<file path="src/rtl/piso_bit_serializer.sv">
// Parallel-in, serial-out stage: accepts WIDTH-bit words over valid/ready and
// shifts them out one bit per clock, MSB- or LSB-first, with an optional idle gap.
module piso_bit_serializer #(
    parameter int   WIDTH    = 8,
    parameter int   GAP      = 0,
    parameter logic IDLE_BIT = 1'b0
) (
    input  logic             clk,
    input  logic             rst,
    input  logic [WIDTH-1:0] data_in,
    input  logic             data_valid,
    output logic             data_ready,
    input  logic             msb_first,
    output logic             ser_out,
    output logic             ser_active,
    output logic             frame_done
);

    localparam int                CNT_W    = (WIDTH > 2) ? $clog2(WIDTH) : 1;
    localparam logic [CNT_W-1:0]  LAST_BIT = CNT_W'(WIDTH - 1);
    localparam logic [CNT_W-1:0]  PRE_LAST = CNT_W'(WIDTH - 2);
    localparam logic [3:0]        GAP_LAST = 4'((GAP > 0) ? GAP - 1 : 0);
    localparam bit                HAS_GAP  = (GAP > 0);

    typedef enum logic [1:0] {
        S_IDLE,
        S_SHIFT,
        S_GAP
    } state_t;

    state_t           state, state_d;
    logic [CNT_W-1:0] bit_cnt, bit_cnt_d;
    logic [3:0]       gap_cnt, gap_cnt_d;
    logic [WIDTH-1:0] sreg, sreg_d;
    logic             ser_out_d, ser_active_d, frame_done_d;
    logic             last_bit, gap_last, accept;
    logic [WIDTH-1:0] load_word;

    // The shift register always holds remaining bits MSB-aligned; LSB-first
    // words are bit-reversed once at accept so the shift direction is fixed.
    function automatic logic [WIDTH-1:0] to_msb_order(input logic [WIDTH-1:0] w,
                                                      input logic msb);
        logic [WIDTH-1:0] r;
        r = w;
        if (!msb) begin
            for (int i = 0; i < WIDTH; i++) r[i] = w[WIDTH-1-i];
        end
        return r;
    endfunction

    assign last_bit   = (bit_cnt == LAST_BIT);
    assign gap_last   = HAS_GAP && (gap_cnt == GAP_LAST);
    assign data_ready = (state == S_IDLE)
                     || ((state == S_SHIFT) && last_bit && !HAS_GAP)
                     || ((state == S_GAP) && gap_last);
    assign accept     = data_valid && data_ready;
    assign load_word  = to_msb_order(data_in, msb_first);

    always_comb begin
        // NOTE: every output of this block gets a default first so no path
        // leaves a variable unassigned, which would infer a latch.
        state_d      = state;
        bit_cnt_d    = bit_cnt;
        gap_cnt_d    = gap_cnt;
        sreg_d       = sreg;
        ser_out_d    = IDLE_BIT;
        ser_active_d = 1'b0;
        frame_done_d = 1'b0;

        unique case (state)
            S_IDLE: ;
            S_SHIFT: begin
                if (!last_bit) begin
                    ser_out_d    = sreg[WIDTH-1];
                    sreg_d       = sreg << 1;
                    bit_cnt_d    = bit_cnt + 1'b1;
                    ser_active_d = 1'b1;
                    frame_done_d = (bit_cnt == PRE_LAST);
                end else if (HAS_GAP) begin
                    state_d   = S_GAP;
                    gap_cnt_d = '0;
                end else begin
                    state_d = S_IDLE;
                end
            end
            S_GAP: begin
                if (gap_last) state_d = S_IDLE;
                else          gap_cnt_d = gap_cnt + 1'b1;
            end
            default: state_d = S_IDLE;
        endcase

        // An accept overrides whatever the current state planned next.
        if (accept) begin
            state_d      = S_SHIFT;
            bit_cnt_d    = '0;
            gap_cnt_d    = '0;
            ser_out_d    = load_word[WIDTH-1];
            sreg_d       = load_word << 1;
            ser_active_d = 1'b1;
            frame_done_d = 1'b0;
        end
    end

    // NOTE: sequential state is updated with non-blocking assignments so all
    // registers sample pre-edge values regardless of statement order.
    always_ff @(posedge clk or posedge rst) begin
        if (rst) begin
            state      <= S_IDLE;
            bit_cnt    <= '0;
            gap_cnt    <= '0;
            // NOTE: the word register is reset too, so a word cut off by reset
            // can never reappear on ser_out afterwards.
            sreg       <= '0;
            ser_out    <= IDLE_BIT;
            ser_active <= 1'b0;
            frame_done <= 1'b0;
        end else begin
            state      <= state_d;
            bit_cnt    <= bit_cnt_d;
            gap_cnt    <= gap_cnt_d;
            sreg       <= sreg_d;
            ser_out    <= ser_out_d;
            ser_active <= ser_active_d;
            frame_done <= frame_done_d;
        end
    end

endmodule

</file>
<file path="config.mk">
export PLATFORM = asap7
export DESIGN_NAME = piso_bit_serializer
export DESIGN_NICKNAME = d
export VERILOG_FILES = /design/src/rtl/piso_bit_serializer.sv
export SDC_FILE = /design/constraint.sdc
export NUM_CORES = 1
export LEC_CHECK = 0
export BUFFER_PORTS_ARGS = -buffer_cell BUFx2_ASAP7_75t_R
export CORE_MARGIN = 1
export CORE_UTILIZATION = 35
export CORNER = BC
export CTS_CLUSTER_DIAMETER = 10
export DETAILED_ROUTE_END_ITERATION = 7
export HOLD_SLACK_MARGIN = 12.0
export PLACE_DENSITY_LB_ADDON = 0.3
export RECOVER_POWER = 100
export SLEW_MARGIN = 5
export SYNTH_ARGS = -nofsm -noshare
export SYNTH_HDL_FRONTEND = slang
export SYNTH_SLANG_ARGS = --single-unit
</file>
<file path="constraint.sdc">
# times in ps, capacitances in fF
create_clock -name clk -period 200 [get_ports clk]
set_input_delay 20 -clock clk [delete_from_list [all_inputs] [get_ports clk]]
set_output_delay 20 -clock clk [all_outputs]
set_load 2 [all_outputs]
</file>
## Word-level counts from Yosys, hierarchy flattened

Cells that the tools add are included.

- Register bits after elaboration: 16
- Input port bits: 12
- Word-level logic and storage cells: 41

- Add/subtract/negate cells: 1
- Equality and inequality tests: 7
- Multiplexer cells: 19
- Reductions and logical operators: 8

Operator list:

| operator | count |
|---|---|
| two-way mux 8 bit | 4 |
| two-way mux 1 bit | 9 |
| two-way mux 3 bit | 3 |
| equality test 3 bit, second input constant | 2 |
| two-way mux 2 bit | 2 |
| inequality test 2 x 1 -> 1 bit, second input constant | 2 |
| case mux 2 bit (2 select lines) | 1 |
| AND reduction 2 bit | 2 |
| adder 3 x 1 -> 3 bit, second input constant | 1 |
| inequality test 3 bit, second input constant | 1 |
| equality test 2 x 1 -> 1 bit, second input constant | 1 |
| equality test 2 bit, second input constant | 1 |
| logical AND 1 bit | 2 |
| logical NOT 2 bit | 1 |
| nonzero test 2 bit | 1 |
| OR reduction 2 bit | 1 |
| logical OR 1 bit | 1 |

## Logic depth before layout (Yosys ltp)

Gate-level depths: netlist of run 1.

- Word-level depth: 6
- Gate-level depth with buffers: 4

## Least setup slack after synthesis of run 1

No wires, ideal clock.

- Kind: reg2reg
- Start: register bit_cnt[0]
- End: register sreg[1]
- Arrival time: 129.5 ps
- Slack: 55.7 ps
- Cell stages (with the launch flop): 4
- Period minus slack after synthesis: 144.3 ps
- Cell sequence: DFFASRHQNx1 OR3x2 NAND2x2 OA211x2

- Cells in the longest elaborated chain, start to end: 6
- Elaborated cells on any way between the ends: 8
- Those cells by class: eq/ne: 2; mux: 1; reduce/logical: 5

Ends and longest elaborated chain:

| what | line | text |
|---|---|---|
| start, declared | 32 | `logic [CNT_W-1:0] bit_cnt, bit_cnt_d;` |
| start signal, assigned | 120 | `bit_cnt <= bit_cnt_d;` |
| equality test 3 bit (*) | 51 | `assign last_bit = (bit_cnt == LAST_BIT);` |
| logical AND 1 bit (*) | 54 | `\|\| ((state == S_SHIFT) && last_bit && !HAS_GAP)` |
| logical OR 1 bit (*) | 54 |  |
| net data_ready | 12 | `output logic data_ready,` |
| logical AND 1 bit (*) | 56 | `assign accept = data_valid && data_ready;` |
| inequality test 2 x 1 -> 1 bit (no line) / nonzero test 2 bit (equally long branches) | -- |  |
| AND reduction 2 bit (no line) | -- |  |
| end signal, assigned | 122 | `sreg <= sreg_d;` |
| end, declared | 34 | `logic [WIDTH-1:0] sreg, sreg_d;` |

Mark *: on every way through the listed nets, which the timed path passes. The rest lies on a longest branch.
A chain may end at the register's enable or synchronous reset.

## Final worst setup path of run 1

- Start: register bit_cnt[0]
- End: output port data_ready

- Cells in the longest elaborated chain, start to end: 3

Ends and longest elaborated chain:

| what | line |
|---|---|
| equality test 3 bit | 51 |
| logical AND 1 bit | 54 |
| logical OR 1 bit | 54 |
| end, declared | 12 |

No other way between the ends.

==> results of run 1 <==
==> cell families (layout without fill, tap and decap cells) <==
logic type,after synthesis,count (layout)
simple gates,27,27
other cells,1,14
compound gates,25,25
buf+inv,22,40
flops,14,14
==> Yosys cell counts, types with 2 or more instances <==
cell type | instances | share of area
INVx1 | 16 | 0.053
AO31x2 | 7 | 0.12
AO21x1 | 6 | 0.040
OA21x2 | 2 | 0.015
DFFASRHQNx1 | 14 | 0.40
INVx2 | 2 | 0.0088
AND2x2 | 8 | 0.053
NAND2x1 | 8 | 0.053
BUFx2 | 3 | 0.017
AND3x1 | 7 | 0.046
AO211x2 | 6 | 0.11
==> layout make-up <==
cell class                 count  area, sq um  share of cell area
clock buffer                   3        0.219              0.0134
inverter                      18        0.816              0.0501
multi-input combinational     52         6.66               0.409
sequential                    14         5.31               0.326
tap                           44         1.28              0.0788
tie                           14        0.612              0.0376
timing repair buffer          19         1.39              0.0850
==> layer usage <==
| layer | part of all wire | vias up |
|---|---|---|
| M5 | 0.031 | 0 |
| M7 | 0 | - |
| M1 | - | 343 |
| M6 | 0 | 0 |
| M4 | 0.089 | 5 |
| M2 | 0.43 | 459 |
| M3 | 0.44 | 30 |
==> state kept, by name (all words and copies together) (netlist names) <==
| name | flops |
|---|---|
| sreg | 7 |
| bit_cnt | 3 |
| frame_done | 1 |
| ser_active | 1 |
| ser_out | 1 |
| state | 1 |
==> path summary, 6_finish.rpt <==
path	end	slack [ps]	cells after the start
setup / recovery	data_ready	17	3
hold / removal	sreg[3]$_DFFE_PP0P_	17	3
setup reg to reg	sreg[1]$_DFFE_PP0P_	21	4
hold reg to reg	bit_cnt[0]$_DFFE_PP0P_	46	1
max in group asynchronous	sreg[1]$_DFFE_PP0P_	166	3
min in group clk	ser_out$_DFF_PP0_	18	3
==> report_power, final <==
| group | internal, mW | switching (mW) |
|---|---|---|
| logic | 0.142 | 0.137 |
| registers | 0.171 | 0.0389 |
| clock network | 0.0204 | 0.0307 |
| total | 0.333 | 0.206 |
==> stage by stage <==
| step | instance area (sq um) | total power [mW] | util | std cells |
|---|---|---|---|---|
| floorplan | 13.8 | 0.451 | - | 102 |
| global placement | 15.9 | 0.482 | 0.438 | 158 |
| detailed placement | 15.9 | 0.485 | 0.438 | 158 |
| CTS | 16.3 | 0.545 | 0.450 | 164 |
| global route | 16.3 | 0.556 | 0.449 | 164 |
| finish | 16.3 | 0.539 | 0.449 | 164 |
==> what timing repair did <==
item | CTS | global route
hold buffers | 2 | 0
setup buffers | 1 | 0
endpoints found under the setup margin | 1 | 0
endpoints found under the hold margin | 17 | 0
==> worst max-delay path, delay by kind of cell (launching register included) <==
kind | cells | cell delay, ps
buf+inv | 1 | 17
flops | 1 | 56
simple gates | 2 | 58
==> metrics.yaml, run 1 <==
sta:
  min_period_ps: 183
  fin_tns_setup_ps: 0
  slew_headroom: 0.738
  max_freq_mhz: 5450
  fin_crit_sh: 0.917
  hold_ws_ps: 17.1
  setup_violations: 0
  rsz0062_at_grt: "no"
  slew_viol_final: 0
  skew_ps: 1.64
  fin_ws_ps: 16.6
  tightest_slew_ps: 83.9
  finalHoldViolations: 0
floorplan:
  core_area_sq_um: 36.2
  dieArea_sq_um: 66.3
  initial_core_util: 0.364
  io_pins: 16
  dieHeight_um: 8.14
  rows: 22
  die_w_um: 8.14
setup_path:
  worstPathArrival_ps: 163
  worst_ep_required_time_ps: 180
  crit_path_start: "bit_cnt[0]$_DFFE_PP0P_"
  cp_slowest_stage_delay_ps: 56
  critPathMaxFanout: 11
  crit_type: "flip-flop to output pin"
  reg2reg_from: "bit_cnt[0]$_DFFE_PP0P_"
  crit_slowest_cell: "DFFASRHQNx1"
  cp-start-kind: "flip-flop"
  worstPathCellList: "OR3x2 > NAND2x2 > BUFx2"
  crit_path_end_kind: "output pin"
worst_hold_path:
  hold_class: "input port to async pin"
drt:
  wl_m2_um: 83
  num_vias: 837
  drt_wl_total_um: 191
  avgViaCountPerCell: 5.10
  dr_wl_m4_um: 17
  ant_nets: 0
  dr_wl_m3_um: 84
  drt_iter0_markers: 23
  first_pass_iters: 2
  drc: 0
  wl_per_cell_um: 1.16
logic_synthesis:
  synth_cells: 89
  synth-warning-count: 1
  synth-xor-area-share: 0
  synth.lib_cells_used.distinct: 21
  avgSynthCellArea_sq_um: 0.148
  synth_fa_ha_area_frac: 0
  ys.flop_type: "DFFASRHQNx1"
  netlist_area_sq_um: 13.2
  synthSimpleGateAreaFrac: 0.186
  synth-compound-area-share: 0.319
  synth_comb_area_leader: "compound AO/OA/AOI/OAI gates"
  async_flop_share: 1.00
  synth_seq_cells: 14
  ys_seq_area_frac: 0.402
finish:
  antenna_cells: 0
  area_growth_pct: 23.4
  num-nets-final: 134
  final_cell_mix: "22 x BUFx2, 16 x INVx1, 14 x DFFASRHQNx1, 14 x TIEHIx1"
  drive_above_1_share: 0.425
  n_fill_cell: 195
  layout_commonest_cell: "BUFx2"
grt:
  m4_usage: 0.0149
  grt_use_m2: 0.0847
  track_usage: 0.0374
  first_global_vias: 760
  grt_max_degree: 17
  globalRoute.busiestLayer: "M2"
  grt_pass1_wl_um: 315
  m3_usage: 0.0657
  overflow: 0
placement:
  gp_congestion: 0.470
  io_buffers: 15
  place_ws_ps: 33.8
  place_hpwl_um: 155
pwr:
  pwr_density_cell_nw_per_um2: 33100
  p_leak_nw: 6.94
  irDropWorstVdd_uv: 6420
clock_network:
  cts_made_buffers: 3
  cts_tree: "built"
  clock_latency_ps: 30
  htree_levels: 1
  clock-sinks: 14
  clock-root-buffer: "BUFx2"
  cts_max_path_buffers: 2
  clk_pin_slew_worst_paths_ps: 17
  cts-resized-gates: 0
run:
  max-cap-violations: 0
status:
  outcome: "completed"
Power figures use the tool's default switching activity.
==> run 2: changes to the inputs <==
Clock period 200 ps to 230 ps, I/O delays scaled along.
==> run 2 against run 1 <==
Effect of this change: die area is the same; sequential share of layout area is 0.058 points lower; utilization rose by 0.081 points; sequential power is 13% lower.
==> metrics.yaml, run 2 (synthesis results as in run 1) <==
status:
  outcome: "completed"
pwr:
  total_power_mw: 0.482
  irDropWorstVdd_uv: 5100
  p_leak_nw: 6.97
  pwr_density_cell_nw_per_um2: 29500
finish:
  final_util: 0.450
  drive_above_1_share: 0.420
  largest_reg_flops: 7
  area_growth_pct: 23.6
  num-nets-final: 132
  final_cell_mix: "20 x BUFx2, 16 x INVx1, 14 x DFFASRHQNx1, 14 x TIEHIx1"
  n_fill_cell: 187
  antenna_cells: 0
  final_cells: 163
  max_flop_register: "sreg"
  final_area_sq_um: 16.3
  layout_commonest_cell: "BUFx2"
  top_regs: "sreg x7, bit_cnt x3"
sta:
  slew_viol_final: 0
  min_period_ps: 206
  max_freq_mhz: 4840
  skew_ps: 2.08
  tightest_slew_ps: 84.6
  hold_ws_ps: 19.1
  slew_headroom: 0.736
  fin_ws_ps: 23.5
  fin_crit_sh: 0.898
  setup_violations: 0
  finalHoldViolations: 0
  rsz0062_at_grt: "no"
  fin_tns_setup_ps: 0
setup_path:
  crit_type: "flip-flop to output pin"
  cp_slowest_stage_delay_ps: 56
  cp-start-kind: "flip-flop"
  rr_worst_depth: 3
  ff2ff_setup_slack_ps: 65
  critPathMaxFanout: 11
  reg2reg_from: "bit_cnt[0]$_DFFE_PP0P_"
  crit_family: "simple AND/OR/NAND/NOR gates"
  worstPathArrival_ps: 183
  worstPathCellList: "OR3x2 > NAND2x2 > BUFx2"
  worst_ep_required_time_ps: 207
  crit_path_end_kind: "output pin"
  crit_slowest_cell: "DFFASRHQNx1"
  crit_buf_inv: 1
  timing.rr.end: "sreg[5]$_DFFE_PP0P_"
worst_hold_path:
  hp-start: "data_in[0]"
  hold_class: "input port to flip-flop"
  hold_path_depth: 3
  min_to: "ser_out$_DFF_PP0_"
clock_network:
  clk_pin_slew_worst_paths_ps: 18
  cts_max_path_buffers: 2
  clock_latency_ps: 31
  htree_levels: 1
  clock-root-buffer: "BUFx2"
  cts_made_buffers: 3
  cts_tree: "built"
  clock-sinks: 14
drt:
  drc: 0
  wl_per_cell_um: 1.17
  ant_nets: 0
  drt_wl_total_um: 191
  first_pass_iters: 2
  drt_iter0_markers: 16
  num_vias: 829
  avgViaCountPerCell: 5.09
grt:
  overflow: 0
  grt_max_degree: 17
  grt_pass1_wl_um: 332
  track_usage: 0.0400
  first_global_vias: 775
run:
  max-cap-violations: 0
floorplan:
  dieArea_sq_um: 66.3
  io_pins: 16
  dieHeight_um: 8.14
  die_w_um: 8.14
  initial_core_util: 0.364
  rows: 22
  core_area_sq_um: 36.2
placement:
  placed_area_sq_um: 15.8
  place_hpwl_um: 153
  io_buffers: 15
  place_ws_ps: 60.8
  place_inst: 157
  gp_congestion: 0.465
==> run 2: cell types whose count changed in the layout (fill, tap and decap cells not counted), sizes merged <==
| cell | change |
|---|---|
| BUF | -1 |
==> run 2: worst max path at each step <==
stage                                start             endpoint  slack (ps)  depth (start not counted)
finish              bit_cnt[0]$_DFFE_PP0P_           data_ready          24                          3
global route        bit_cnt[0]$_DFFE_PP0P_           data_ready          17                          3
CTS                 bit_cnt[0]$_DFFE_PP0P_           data_ready          23                          3
detailed placement  bit_cnt[0]$_DFFE_PP0P_           data_ready          61                          3
global placement    bit_cnt[0]$_DFFE_PP0P_           data_ready          62                          3
floorplan           bit_cnt[0]$_DFFE_PP0P_  sreg[1]$_DFFE_PP0P_          86                          3
==> run 2: power breakdown <==
group | switching [mW] | leakage [nW] | internal, mW
Sequential | 0.0333 | 1.61 | 0.148
Combinational | 0.116 | 5.08 | 0.117
Clock | 0.0293 | 0.283 | 0.0370
==> run 2: what timing repair did <==
item                                    CTS  global route
endpoints found under the setup margin    0             0
hold buffers                              2             0
setup buffers                             0             0
gates resized for setup                   0             0
endpoints found under the hold margin    17             0
==> run 2: worst min-delay path, cell delays in order <==
cell    delay, ps
BUFx2          11
AO21x1         15
AO31x2         15
==> run 2: metal layers <==
metal	global-route usage	up-vias	wire length [um]
M5	0.0260	0	8
M1	-	340	-
M2	0.0875	451	84
M6	0	0	0
M3	0.0700	33	84
M7	0	-	0
M4	0.0155	5	14
==> run 2: final cells by class <==
cell class | count | area, sq um | area share
clock buffers | 4 | 0.394 | 0.0241
inverters | 18 | 0.816 | 0.0500
multi-input cells | 52 | 6.66 | 0.408
flip-flops and latches | 14 | 5.31 | 0.325
well taps | 44 | 1.28 | 0.0786
tie cells | 14 | 0.612 | 0.0375
repair buffers | 17 | 1.24 | 0.0760
==> run 3: changes to the inputs <==
Settings changed: BUFFER_PORTS_ARGS -buffer_cell BUFx2_ASAP7_75t_R to default, DONT_BUFFER_PORTS from default to 1, SLEW_MARGIN 5 to default.
==> run 3 against run 2 <==
Effect of this change: cell count down 1.8%; sequential cell count unchanged; register-to-register slack worse by 24 ps; largest cell class unchanged; global-route usage up 0.16 points; critical path depth down 1; fmax up 4.0%; final area down 2.1%; sequential power about the same; die area unchanged; worst setup slack better by 7.9 ps.
==> metrics.yaml, run 3 (synthesis results as in run 1) <==
grt:
  overflow: 0
  grt_max_degree: 17
  first_global_vias: 769
  track_usage: 0.0417
  grt_pass1_wl_um: 339
pwr:
  p_leak_nw: 6.68
  pwr_density_cell_nw_per_um2: 28300
  irDropWorstVdd_uv: 5280
drt:
  drc: 0
  avgViaCountPerCell: 5.21
  wl_per_cell_um: 1.24
  drt_iter0_markers: 10
  ant_nets: 0
  first_pass_iters: 2
  drt_wl_total_um: 198
  num_vias: 833
finish:
  final_area_sq_um: 16.0
  num-nets-final: 130
  largest_reg_flops: 7
  final_util: 0.441
  final_cell_mix: "18 x BUFx2, 16 x INVx1, 14 x DFFASRHQNx1, 14 x TIEHIx1"
  final_cells: 160
  antenna_cells: 0
  area_growth_pct: 21.1
  top_regs: "sreg x7, bit_cnt x3"
  layout_commonest_cell: "BUFx2"
  max_flop_register: "sreg"
  drive_above_1_share: 0.397
sta:
  tightest_slew_ps: 73.2
  slew_headroom: 0.771
  fin_crit_sh: 0.864
  finalHoldViolations: 0
  fin_tns_setup_ps: 0
  rsz0062_at_grt: "no"
  slew_viol_final: 0
  skew_ps: 1.59
  max_freq_mhz: 5040
  min_period_ps: 199
  setup_violations: 0
worst_hold_path:
  hold_class: "input port to flip-flop"
status:
  outcome: "completed"
clock_network:
  cts_max_path_buffers: 2
  clock-sinks: 14
  cts.hold.buffers_added: 14
  cts-resized-gates: 0
  clock_latency_ps: 31
  cts.repair_timing.setup_buffer_count: 0
  clock-root-buffer: "BUFx2"
  cts_tree: "built"
  clk_pin_slew_worst_paths_ps: 18
  htree_levels: 1
  cts_made_buffers: 3
floorplan:
  dieHeight_um: 8.14
  core_area_sq_um: 36.2
  dieArea_sq_um: 66.3
  initial_core_util: 0.364
  die_w_um: 8.14
  io_pins: 16
  rows: 22
setup_path:
  critPathMaxFanout: 11
  worst_ep_required_time_ps: 207
  crit_path_end_kind: "output pin"
  cp-start-kind: "flip-flop"
  crit_type: "flip-flop to output pin"
  worstPathArrival_ps: 176
placement:
  io_buffers: 0
  place_inst: 142
  place_hpwl_um: 148
  gp_congestion: 0.495
  placed_area_sq_um: 14.7
run:
  max-cap-violations: 0
run 3: worst paths after layout:
path | from | end | slack (ps) | cells past startpoint
worst max-delay path | bit_cnt[0]$_DFFE_PP0P_ | data_ready | 31 | 2
worst min-delay path | data_in[4] | sreg[5]$_DFFE_PP0P_ | 16 | 3
worst max register to register | bit_cnt[0]$_DFFE_PP0P_ | ser_out$_DFF_PP0_ | 41 | 4
worst min register to register | bit_cnt[0]$_DFFE_PP0P_ | bit_cnt[0]$_DFFE_PP0P_ | 46 | 1
max in group asynchronous | rst | bit_cnt[2]$_DFFE_PP0P_ | 196 | 4
min in group asynchronous | rst | sreg[3]$_DFFE_PP0P_ | 23 | 4
run 3: per-stage QoR:
step | power, mW | setup slack, ps | hold WS, ps
floorplan | 0.392 | 85.7 | 24.1
global placement | 0.396 | 68.4 | 25.1
detailed placement | 0.398 | 66.1 | 25.0
CTS | 0.454 | 44.3 | 12.1
global route | 0.470 | 25.7 | 15.0
finish | 0.453 | 31.4 | 16.2
run 3: area by class of cell:
cell class / count / area, sq um
clock buffer: 3 / 0.219
fill: 186 / 20.3
inverter: 18 / 0.816
multi-input combinational: 52 / 6.65
sequential: 14 / 5.31
tap: 44 / 1.28
tie: 14 / 0.612
timing repair buffer: 15 / 1.09
run 3: metal layers:
layer  wire length [um]  global-route usage  share of wire
M2                   85              0.0892           0.43
M3                   82              0.0691           0.41
M4                   19              0.0192          0.096
M5                   10              0.0312          0.051
M6                    0                   0              0
M7                    0                   0              0
run 3: worst max-delay path: stages (launching register included):
cell         delay (ps)
DFFASRHQNx1          56
OR3x1                48
NAND2x2              36
run 3: power breakdown:
group / internal [mW] / switching, mW
registers: 0.148 / 0.0343
logic: 0.112 / 0.113
clock network: 0.0177 / 0.0281
total: 0.277 / 0.175
